## src/rtl/geva_vec_pkg.sv

```systemverilog
// geva_vec_pkg: shared vector sizes, memory opcodes and memory-unit states
package geva_vec_pkg;
  localparam int LANES = 8;
  localparam int ELEM_W = 8;
  localparam int ADDR_W = 16;
  localparam int LANE_W = $clog2(LANES);
  typedef enum logic [1:0] {
    MEM_GV = 2'b00,
    MEM_GE = 2'b01,
    MEM_CV = 2'b10,
    MEM_CE = 2'b11
  } mem_op_e;
  typedef enum logic [1:0] {IDLE, ISSUE, DRAIN, DONE} vmu_state_e;
endpackage

```

## src/rtl/vec_mem_addr_gen.sv

```systemverilog
// vec_mem_addr_gen: lane counter with wrapping element address
module vec_mem_addr_gen
  import geva_vec_pkg::*;
(
  input  logic              clk,
  input  logic              rst_n,
  input  logic              load,
  input  logic              step,
  input  logic [ADDR_W-1:0] base,
  input  logic [LANE_W-1:0] last_idx,
  output logic [ADDR_W-1:0] addr,
  output logic [LANE_W-1:0] lane,
  output logic              last
);
  logic [ADDR_W-1:0] base_q;
  always_ff @(posedge clk) begin
    if (!rst_n) begin
      base_q <= '0;
      lane <= '0;
    end else if (load) begin
      base_q <= base;
      lane <= '0;
    end else if (step && !last) begin
      lane <= lane + 1'b1;
    end
  end
  // The counter parks on the final lane so the address holds after the transfer
  assign addr = base_q + ADDR_W'(lane);
  assign last = lane == last_idx;
endmodule

```

## src/rtl/vec_mem_unit.sv

```systemverilog
// vec_mem_unit: sequences vector/scalar loads and stores over a single-port RAM
module vec_mem_unit
  import geva_vec_pkg::*;
(
  input  logic                    clk,
  input  logic                    rst_n,
  input  logic                    mem_st,
  input  logic [1:0]              mem_op,
  input  logic [ADDR_W-1:0]       base_addr,
  input  logic [LANES*ELEM_W-1:0] vec_wdata,
  input  logic [ELEM_W-1:0]       esc_wdata,
  output logic                    mem_rdy,
  output logic [LANES*ELEM_W-1:0] vec_rdata,
  output logic [ELEM_W-1:0]       esc_rdata,
  output logic [ADDR_W-1:0]       ram_addr,
  output logic [ELEM_W-1:0]       ram_wdata,
  output logic                    ram_we,
  output logic                    ram_re,
  input  logic [ELEM_W-1:0]       ram_rdata
);
  vmu_state_e state, state_d;
  mem_op_e op_q;
  logic [LANES*ELEM_W-1:0] vwd_q, shadow, merged;
  logic [ELEM_W-1:0] ewd_q;
  logic [LANE_W-1:0] lane, lane_q, last_idx;
  logic accept, is_load, is_vec, last, re_q;
  assign accept = mem_st && (state == IDLE || state == DONE);
  assign is_load = op_q[1];
  assign is_vec = !op_q[0];
  assign last_idx = is_vec ? LANE_W'(LANES - 1) : '0;
  vec_mem_addr_gen u_addr (
    .clk(clk),
    .rst_n(rst_n),
    .load(accept),
    .step(state == ISSUE),
    .base(base_addr),
    .last_idx(last_idx),
    .addr(ram_addr),
    .lane(lane),
    .last(last)
  );
  always_ff @(posedge clk) begin
    if (!rst_n) begin
      state <= IDLE;
      op_q <= MEM_GV;
      vwd_q <= '0;
      ewd_q <= '0;
    end else begin
      state <= state_d;
      if (accept) begin
        op_q <= mem_op_e'(mem_op);
        vwd_q <= vec_wdata;
        ewd_q <= esc_wdata;
      end
    end
  end
  always_comb begin
    state_d = accept ? ISSUE
            : state == ISSUE ? (last ? (is_load ? DRAIN : DONE) : ISSUE)
            : state == DRAIN ? DONE : IDLE;
  end
  assign ram_we = state == ISSUE && !is_load;
  assign ram_re = state == ISSUE && is_load;
  assign ram_wdata = is_vec ? vwd_q[int'(lane)*ELEM_W +: ELEM_W] : ewd_q;
  assign mem_rdy = state == DONE;
  // The final element arrives during DRAIN, so fold it in while publishing
  always_comb begin
    merged = shadow;
    merged[int'(lane_q)*ELEM_W +: ELEM_W] = ram_rdata;
  end
  always_ff @(posedge clk) begin
    if (!rst_n) begin
      re_q <= 1'b0;
      lane_q <= '0;
      shadow <= '0;
      vec_rdata <= '0;
      esc_rdata <= '0;
    end else begin
      re_q <= ram_re;
      lane_q <= lane;
      if (re_q) shadow[int'(lane_q)*ELEM_W +: ELEM_W] <= ram_rdata;
      if (state == DRAIN && is_vec) vec_rdata <= merged;
      if (state == DRAIN && !is_vec) esc_rdata <= ram_rdata;
    end
  end
endmodule

```

## config.mk

```make
export PLATFORM = asap7
export DESIGN_NAME = vec_mem_unit
export DESIGN_NICKNAME = d
export VERILOG_FILES = /design/src/rtl/geva_vec_pkg.sv /design/src/rtl/vec_mem_addr_gen.sv /design/src/rtl/vec_mem_unit.sv
export SDC_FILE = /design/constraint.sdc
export NUM_CORES = 1
export LEC_CHECK = 0
export ABC_AREA = 0
export BUFFER_PORTS_ARGS = -buffer_cell BUFx2_ASAP7_75t_R
export CAP_MARGIN = 15
export CORE_ASPECT_RATIO = 1.5
export CORE_MARGIN = 1
export CORE_UTILIZATION = 55
export CORNER = TC
export DETAILED_ROUTE_END_ITERATION = 7
export PLACE_DENSITY = 0.79
export SETUP_SLACK_MARGIN = 40.0
export SLEW_MARGIN = 10
export SYNTH_ARGS = -nofsm -noshare
export SYNTH_HDL_FRONTEND = slang
export SYNTH_SLANG_ARGS = --single-unit
```

## constraint.sdc

```tcl
# times in ps, capacitances in fF
create_clock -name clk -period 470 [get_ports clk]
set_input_delay 94 -clock clk [delete_from_list [all_inputs] [get_ports clk]]
set_output_delay 94 -clock clk [all_outputs]
set_load 0.5 [all_outputs]
```

==> results of run 1 <==
cells by family (layout without fill, tap and decap cells):
family | count (synthesis) | in the layout | synth area share [%]
simple gates | 381 | 381 | 21.2
compound gates | 357 | 357 | 24.8
buf+inv | 287 | 453 | 10.0
flops | 235 | 235 | 42.3
xor+xnor | 15 | 15 | 1.48
fa+ha+maj | 2 | 2 | 0.207
synthesized netlist by cell type, types with 2 or more instances:
cell and number:
OA21x2 49, AO21x1 32, OAI21x1 4, NAND2x1 272
XOR2x2 12, OA211x2 269, OR3x1 28, AND2x2 8
DFFHQNx1 235, NOR2x1 15, OR2x2 4, AND3x1 6
OR4x1 36, XNOR2x2 3, BUFx4f 2, AND4x1 9
INVx1 170, BUFx2 102, BUFx3 11
worst max path at each step:
stage / start / endpoint / slack (ps) / cells after the start
floorplan: u_addr.lane[1] / ram_addr[14] / 101 / 8
global placement: u_addr.lane[2] / ram_addr[13] / 94 / 5
detailed placement: u_addr.lane[2] / ram_addr[13] / 92 / 5
CTS: u_addr.lane[1] / ram_addr[13] / 2 / 5
global route: u_addr.lane[1] / ram_addr[13] / -8 / 5
finish: u_addr.lane[1] / ram_addr[13] / 4 / 5
power groups by stage:
| stage | clock (uW) | combinational (uW) | sequential, uW |
|---|---|---|---|
| 6_report | 455 | 423 | 782 |
| 5_1_grt | 476 | 444 | 786 |
| 4_1_cts | 458 | 412 | 781 |
| 3_5_place_dp | 0 | 399 | 803 |
| 3_3_place_gp | 0 | 397 | 802 |
| 2_1_floorplan | 0 | 319 | 790 |
worst max-delay path, delay by kind of cell (launching register included):
family | cells | cell delay (ps)
AOI/OAI and AO/OA | 1 | 45
DFF | 1 | 70
and+or+nand+nor | 2 | 105
buffers and inverters | 1 | 16
xor gates and xnor gates | 1 | 35
area by class of cell:
type | instances | area share (%)
Sequential cell | 235 | 37.2
Multi-Input combinational cell | 755 | 42.1
Inverter | 171 | 4.08
Clock buffer | 43 | 3.48
Tap cell | 154 | 2.44
Timing Repair Buffer | 239 | 10.7
registers in the layout (all words and copies together) (netlist names), 2 cells and up:
| register | flops |
|---|---|
| lane_q | 3 |
| state | 2 |
| u_addr.base_q | 16 |
| vwd_q | 64 |
| ewd_q | 8 |
| vec_rdata | 64 |
| u_addr.lane | 3 |
| esc_rdata | 8 |
| op_q | 2 |
| shadow | 64 |
metrics by stage:
step | utilization, % | hold WS [ps] | std cells | cell area, um2
after floorplan | - | 80.9 | 1277 | 162
after global placement | 60.0 | 82.3 | 1534 | 174
after detailed placement | 60.0 | 82.3 | 1534 | 174
after CTS | 62.7 | 20.7 | 1589 | 182
after global routing | 63.4 | 17.0 | 1597 | 184
final | 63.4 | 25.5 | 1597 | 184
layer usage:
layer / part of all wire (%) / vias to the layer above
M7: 0 / -
M6: 0 / 0
M5: 4.1 / 0
M4: 9.8 / 127
M3: 52 / 669
M2: 34 / 6054
M1: - / 4616
what timing repair did:
item	4_1_cts	5_1_grt
setup buffers	11	4
setup endpoints to repair	19	19
hold buffers	0	0
resized for setup	15	31
pin swaps	15	28
gates cloned	1	4
==> out/summary.txt, run 1 <==
sequential-to-total area share from yosys stat -> 42.3%
Final HPWL DP -> 2360 um
CTS H-tree lvls -> 1
Power Dens Cells -> 9000 nW/um2
RSZ-0062 raised after global routing -> yes
leakage -> 0.180 uW
worst setup path class -> reg2out
Die Area -> 369 um2
worst hold path class -> in2reg
clock latency on the worst-skew pair -> 99 ps
share of the synthesized area in the top cell type -> 42.3%
Final Hold Fails -> 0
Setup Viol. Count Final -> 0
DRT Pass-1 Iters -> 4
crit path capture type -> output pin
Flop pwr share -> 47.1%
Synth area leader -> DFFHQNx1
M4 Routed Length -> 340 um
die width -> 16.0 um
vias per cell -> 7.18
most frequent cells in the layout -> 269 x OA211x2, 267 x NAND2x1, 233 x DFFHQNx1
Fillers -> 1523
gpl congestion -> 0.563
residual DRC count -> 0
crit start category -> flop
share of total power in the clock network -> 27.4%
final worst slack -> 3.53 ps
wire length on M2 -> 1160 um
hold depth -> 2
Max-Cap Viols -> 0
Net Sw Power -> 462 uW
CTS root buf -> BUFx4
global route hottest layer -> M3
asr flop ratio synth -> 0%
final antenna-violating net count -> 0
core region area -> 291 um2
Register-to-Register Path Depth -> 4
#FFs+latches synth -> 235
worst-margin pin slew -> 207 ps
count of pins over their slew limit -> 0
M3 track demand over resource -> 23.7%
ys flop type -> DFFHQNx1
GRT Util Overall -> 10.9%
vias in the first global route -> 10500
cells after synthesis -> 1277
clock tree buffer depth -> 3
via count -> 11500
Clock Skews -> 7.45 ps
status -> finished clean
VDD IR max -> 2.77 mV
final WL -> 3460 um
final worst path period need -> 466 ps
layout cell share with drive strength beyond 1 -> 44.6%
routed length per instance -> 2.17 um
CP cell instances -> OA211x2, OR4x2, OR5x1, XOR2x2, BUFx3
Final Power -> 1660 uW
Worst-path clk slew -> 17 ps
IO Count -> 200
Inserted Clock Buffers -> 26
port bufs -> 199
slowest cell on the critical path -> DFFHQNx2
Final nets -> 1530
post-synth cell types -> 29
fin crit share -> 99.2%
Area growth syn-to-layout -> 13.7%
most common cell after layout, fill and taps aside -> OA211x2
Hold EP -> u_addr.base_q[0]
Comb pwr share -> 25.5%
max frequency -> 2140 MHz
worst-path maximum fanout -> 7
largest net degree at the start of global routing -> 82
initial core utilization -> 55.7%
CP peak stage delay -> 70 ps
slew margin rel. -> 35.3%
R2R Setup Slk -> 116 ps
WL M3 -> 1810 um
Seq. cell area -> 68.6 um2
first-pass GRT wire length -> 5330 um
grt ovf -> 0
data required time at the worst endpoint -> 376 ps
Int Pwr -> 1200 uW
setup slack at placement -> 91.5 ps
M4 Use GR -> 2.89%
final setup TNS -> 0 ps
die height -> 23.0 um
worst r2r dst -> shadow[8]
grt M2 use -> 22.8%
TritonCTS clock tree -> done
n_diodes -> 0
crit path DAT -> 372 ps
reg2reg start -> lane_q[2]
area of the multi-input gates -> 77.6 um2
# clock sinks -> 235
Yosys warning count -> 1
Area contributors post-synth -> DFFHQNx1 42%, OA211x2 19%, NAND2x1 15%
critical hold path startpoint -> base_addr[0]
row cnt -> 77
Mapped Avg Cell Area -> 0.127 um2
Iter 0 DRT Violations -> 348
switch share -> 27.8%
syn nets -> 1379
Cell Area, Synth -> 162 um2
Power figures use the tool's default switching activity.
==> run 2: changes to the inputs <==
==> constraint.sdc (replaced) <==
# times in ps, capacitances in fF
create_clock -name clk -period 470 [get_ports clk]
set_input_delay 47 -clock clk [delete_from_list [all_inputs] [get_ports clk]]
set_output_delay 47 -clock clk [all_outputs]
set_load 0.5 [all_outputs]
==> run 2 against run 1 <==
  * Global-route usage rose by 0.74 points
  * Clock power about the same
  * Non-clock buffer count up 163
  * Combinational power rose by 4%
  * Total power up 0.79%
  * Critical path depth up 2
  * First-iteration DRC count down 4.3%
  * Largest cell class unchanged
==> out/summary.txt, run 2 (same netlist as run 1, synthesis figures left out) <==
worst hold path class -> in2reg
top flop regs -> shadow (64), vec_rdata (64), vwd_q (64)
DRT Pass-1 Iters -> 4
crit path capture type -> output pin
via count -> 12400
most common cell after layout, fill and taps aside -> BUFx2
die width -> 16.0 um
critical hold path startpoint -> ram_rdata[7]
wire length on M2 -> 1210 um
Final nets -> 1693
first-pass GRT wire length -> 5700 um
final worst path period need -> 424 ps
Final Hold Fails -> 0
GRT Util Overall -> 11.6%
Max-Cap Viols -> 0
IO Count -> 200
slew margin rel. -> 9.42%
clock latency on the worst-skew pair -> 100 ps
dpl cell area -> 174 um2
Iter 0 DRT Violations -> 333
TritonCTS clock tree -> done
Inserted Clock Buffers -> 26
Final Util -> 67.0%
Power Dens Cells -> 8580 nW/um2
worst setup path class -> reg2out
Area growth syn-to-layout -> 20.2%
# clock sinks -> 235
final setup TNS -> 0 ps
Setup Viol. Count Final -> 0
core region area -> 291 um2
VDD IR max -> 2.71 mV
routed length per instance -> 2.06 um
die height -> 23.0 um
clock tree buffer depth -> 3
residual DRC count -> 0
Die Area -> 369 um2
CTS H-tree lvls -> 1
reg2reg start -> state[1]
fin crit share -> 90.2%
CTS root buf -> BUFx4
final design area excluding fillers -> 195 um2
WL M3 -> 1930 um
final WL -> 3640 um
worst-margin pin slew -> 290 ps
Clock Skews -> 8.30 ps
Final HPWL DP -> 2330 um
most frequent cells in the layout -> 389 x BUFx2, 272 x NAND2x1, 269 x OA211x2
gpl congestion -> 0.556
leakage -> 0.185 uW
max frequency -> 2360 MHz
Register-to-Register Path Depth -> 5
Hold EP -> shadow[23]
grt ovf -> 0
largest net degree at the start of global routing -> 130
vias per cell -> 7.01
worst-path maximum fanout -> 4
n_diodes -> 0
initial core utilization -> 55.7%
layout cell share with drive strength beyond 1 -> 50.2%
vias in the first global route -> 11400
worst r2r dst -> ewd_q[3]
port bufs -> 199
crit start category -> flop
status -> finished clean
data required time at the worst endpoint -> 423 ps
final antenna-violating net count -> 0
Worst-path clk slew -> 17 ps
M4 Routed Length -> 352 um
crit path DAT -> 377 ps
count of pins over their slew limit -> 0
R2R Setup Slk -> 121 ps
row cnt -> 77
RSZ-0062 raised after global routing -> yes
hold depth -> 2
-- run 2: cell types whose count changed in the layout (fill, tap and decap cells not counted), moves of 2 or more --
cell,before,now
BUFx12f,5,0
BUFx2,184,389
NAND2x2,5,0
DFFHQNx1,233,231
BUFx3,47,15
DFFHQNx2,2,4
NAND2x1,267,272
-- run 2: layout make-up --
class | instances | area, um2
Fill cell | 1389 | 96.0
Multi-Input combinational cell | 755 | 77.3
Sequential cell | 235 | 68.6
Timing Repair Buffer | 402 | 30.4
Inverter | 171 | 7.52
Clock buffer | 47 | 6.44
Tap cell | 154 | 4.49
Clock inverter | 1 | 0.0729
-- run 2: power breakdown --
part	leakage, uW	total [uW]	internal [uW]	switching, uW
clock network	0.00831	453	246	206
registers	0.0525	782	717	64.5
logic	0.124	438	236	201
total	0.185	1670	1200	472
-- run 2: worst max-delay path: stages (launching register included) --
cell and delay (ps):
DFFHQNx2 73, INVx2 23, FAx1 28, MAJx2 38
OR3x1 36, OR2x2 27, XOR2x2 33, BUFx2 18
-- run 2: layer usage --
layer,track usage [%],vias to the layer above,part of all wire [%]
M4,3.12,143,9.7
M7,0,-,0
M2,23.6,6492,33
M6,0,0,0
M3,26.3,799,53
M1,-,4947,-
M5,3.04,0,3.9
-- run 2: worst max-delay path by stage --
stage / from / to / cells after the start
after floorplan: u_addr.lane[1] / ram_addr[14] / 8
after global placement: u_addr.lane[2] / ram_addr[13] / 5
after detailed placement: u_addr.lane[0] / ram_wdata[7] / 5
after CTS: u_addr.base_q[2] / ram_addr[13] / 5
after global routing: u_addr.lane[1] / ram_wdata[5] / 6
final: u_addr.lane[1] / ram_addr[14] / 7
-- run 2: repair_timing --
action	4_1_cts	5_1_grt
hold endpoints to repair	91	0
setup endpoints to repair	10	14
setup buffers	3	2
hold buffers	181	0
pin swaps	0	5
gates resized for setup	4	7
-- run 2: through the flow --
step / std cells / total power, uW / hold slack (ps) / setup slack (ps)
finish: 1765 / 1670 / 11.4 / 46.2
global route: 1765 / 1720 / 4.55 / 28.6
CTS: 1763 / 1670 / 7.16 / 37.4
detailed placement: 1531 / 1200 / 82.0 / 140
global placement: 1531 / 1200 / 82.4 / 142
floorplan: 1277 / 1110 / 66.4 / 148
==> run 3: changes to the inputs <==
==> constraint.sdc (replaced) <==
# times in ps, capacitances in fF
create_clock -name clk -period 404 [get_ports clk]
set_input_delay 40.4 -clock clk [delete_from_list [all_inputs] [get_ports clk]]
set_output_delay 40.4 -clock clk [all_outputs]
set_load 0.5 [all_outputs]
==> run 3 against run 2 <==
  * The flow now finishes with violations (setup timing)
  * Combinational power up 19%
  * Register-to-register slack worse by 51 ps
  * Global-route usage down 0.091 points
  * First-iteration DRC count down 14%
  * Clock skew down 0.61 ps
  * Non-clock buffer count up 19
  * Cell count up 0.96%
  * Clock power up 15%
  * Total power up 17%
  * Critical path type unchanged
==> out/summary.txt, run 3 (same netlist as run 1, synthesis figures left out) <==
violated checks -> setup timing
CP peak stage delay -> 65 ps
TritonCTS clock tree -> done
Hold Slack -> 6.17 ps
die width -> 16.0 um
RSZ-0062 raised after global routing -> yes
Clock Skews -> 7.69 ps
worst-margin pin slew -> 213 ps
final WL -> 3670 um
crit path DAT -> 373 ps
CTS H-tree lvls -> 1
most common cell after layout, fill and taps aside -> BUFx2
top flop regs -> shadow (64), vec_rdata (64), vwd_q (64)
count of pins over their slew limit -> 0
GRT Util Overall -> 11.5%
port bufs -> 199
Final Util -> 67.7%
layout cell share with drive strength beyond 1 -> 50.6%
reg2reg start -> state[1]
clock tree buffer depth -> 3
hold depth -> 2
Setup Viol. Count Final -> 7
die height -> 23.0 um
Final Hold Fails -> 0
CP startpoint -> u_addr.lane[1]
DP Cell Count -> 1534
Inserted Clock Buffers -> 26
CP top delay family -> flip-flops
row cnt -> 77
worst setup path class -> reg2out
vias per cell -> 6.98
Iter 0 DRT Violations -> 288
fin crit share -> 102%
via count -> 12400
data required time at the worst endpoint -> 364 ps
R2R Setup Slk -> 70 ps
worst r2r dst -> u_addr.lane[1]
wire length on M2 -> 1220 um
worst-path maximum fanout -> 4
M4 Routed Length -> 358 um
crit start category -> flop
gpl congestion -> 0.560
Max-Cap Viols -> 0
Power Dens Cells -> 9890 nW/um2
clock latency on the worst-skew pair -> 99 ps
status -> complete, but fails checks
slew margin rel. -> 33.4%
largest net degree at the start of global routing -> 105
critical hold path startpoint -> ram_rdata[3]
final std cells w/o fill -> 1782
final worst slack -> -9.52 ps
Final Power -> 1950 uW
Hold EP -> shadow[27]
residual DRC count -> 0
initial core utilization -> 55.7%
final antenna-violating net count -> 0
Final nets -> 1712
Area growth syn-to-layout -> 21.5%
grt ovf -> 0
area of the multi-input gates -> 77.4 um2
Register-to-Register Path Depth -> 5
n_diodes -> 0
most frequent cells in the layout -> 381 x BUFx2, 271 x NAND2x1, 269 x OA211x2
WL M3 -> 1960 um
routed length per instance -> 2.06 um
slowest cell on the critical path -> DFFHQNx2
DRT Pass-1 Iters -> 4
final worst path period need -> 414 ps
IO Count -> 200
WP buf/inv -> 3
Fillers -> 1349
CP cell instances -> BUFx6f, INVx2, FAx1, MAJx2, OR3x1, OR2x2, XOR2x2, BUFx3
Die Area -> 369 um2
worst hold path class -> in2reg
leakage -> 0.190 uW
core region area -> 291 um2
first-pass GRT wire length -> 5680 um
Worst-path clk slew -> 17 ps
CTS root buf -> BUFx4
# clock sinks -> 235
Seq. cell area -> 68.6 um2
crit path capture type -> output pin
vias in the first global route -> 11500
VDD IR max -> 3.52 mV
Final HPWL DP -> 2290 um
max frequency -> 2420 MHz
-- run 3: metrics by stage --
step	setup TNS [ps]	worst slack, ps	instance area [um2]
3_5_place_dp	0	72.0	175
5_1_grt	-199	-26.6	197
2_1_floorplan	0	88.8	162
3_3_place_gp	0	74.6	175
4_1_cts	-118	-14.5	195
6_report	-21.3	-9.52	197
-- run 3: area by class of cell --
cell class                      instances  area share (%)
Multi-Input combinational cell        755            39.3
Timing Repair Buffer                  421            16.6
Inverter                              171            3.82
Tap cell                              154            2.28
Clock buffer                           45            3.18
Sequential cell                       235            34.8
Clock inverter                          1          0.0370
-- run 3: timing repair --
item | 4_1_cts | 5_1_grt
setup endpoints to repair | 21 | 22
hold buffers | 181 | 5
pin swaps | 14 | 15
setup buffers | 5 | 8
hold endpoints to repair | 91 | 8
gates cloned | 0 | 3
gates resized for setup | 13 | 16
-- run 3: routing by layer --
layer / GRT usage [%] / share of wire (%) / vias to the layer above
M4: 2.97 / 9.8 / 152
M2: 23.5 / 33 / 6520
M7: 0 / 0 / -
M1: - / - / 4983
M5: 2.93 / 3.7 / 0
M3: 26.1 / 53 / 789
M6: 0 / 0 / 0
-- run 3: worst max path at each step --
| stage | to | slack [ps] | cells after the start |
|---|---|---|---|
| floorplan | ram_addr[14] | 89 | 8 |
| global placement | ram_wdata[5] | 75 | 5 |
| detailed placement | shadow[29] | 72 | 4 |
| CTS | ram_addr[14] | -15 | 7 |
| global route | ram_addr[14] | -27 | 8 |
| finish | ram_addr[14] | -10 | 8 |
-- run 3: where the power goes --
group / switching, uW / internal, uW
Sequential: 73.8 / 834
Clock: 238 / 281
Combinational: 235 / 286
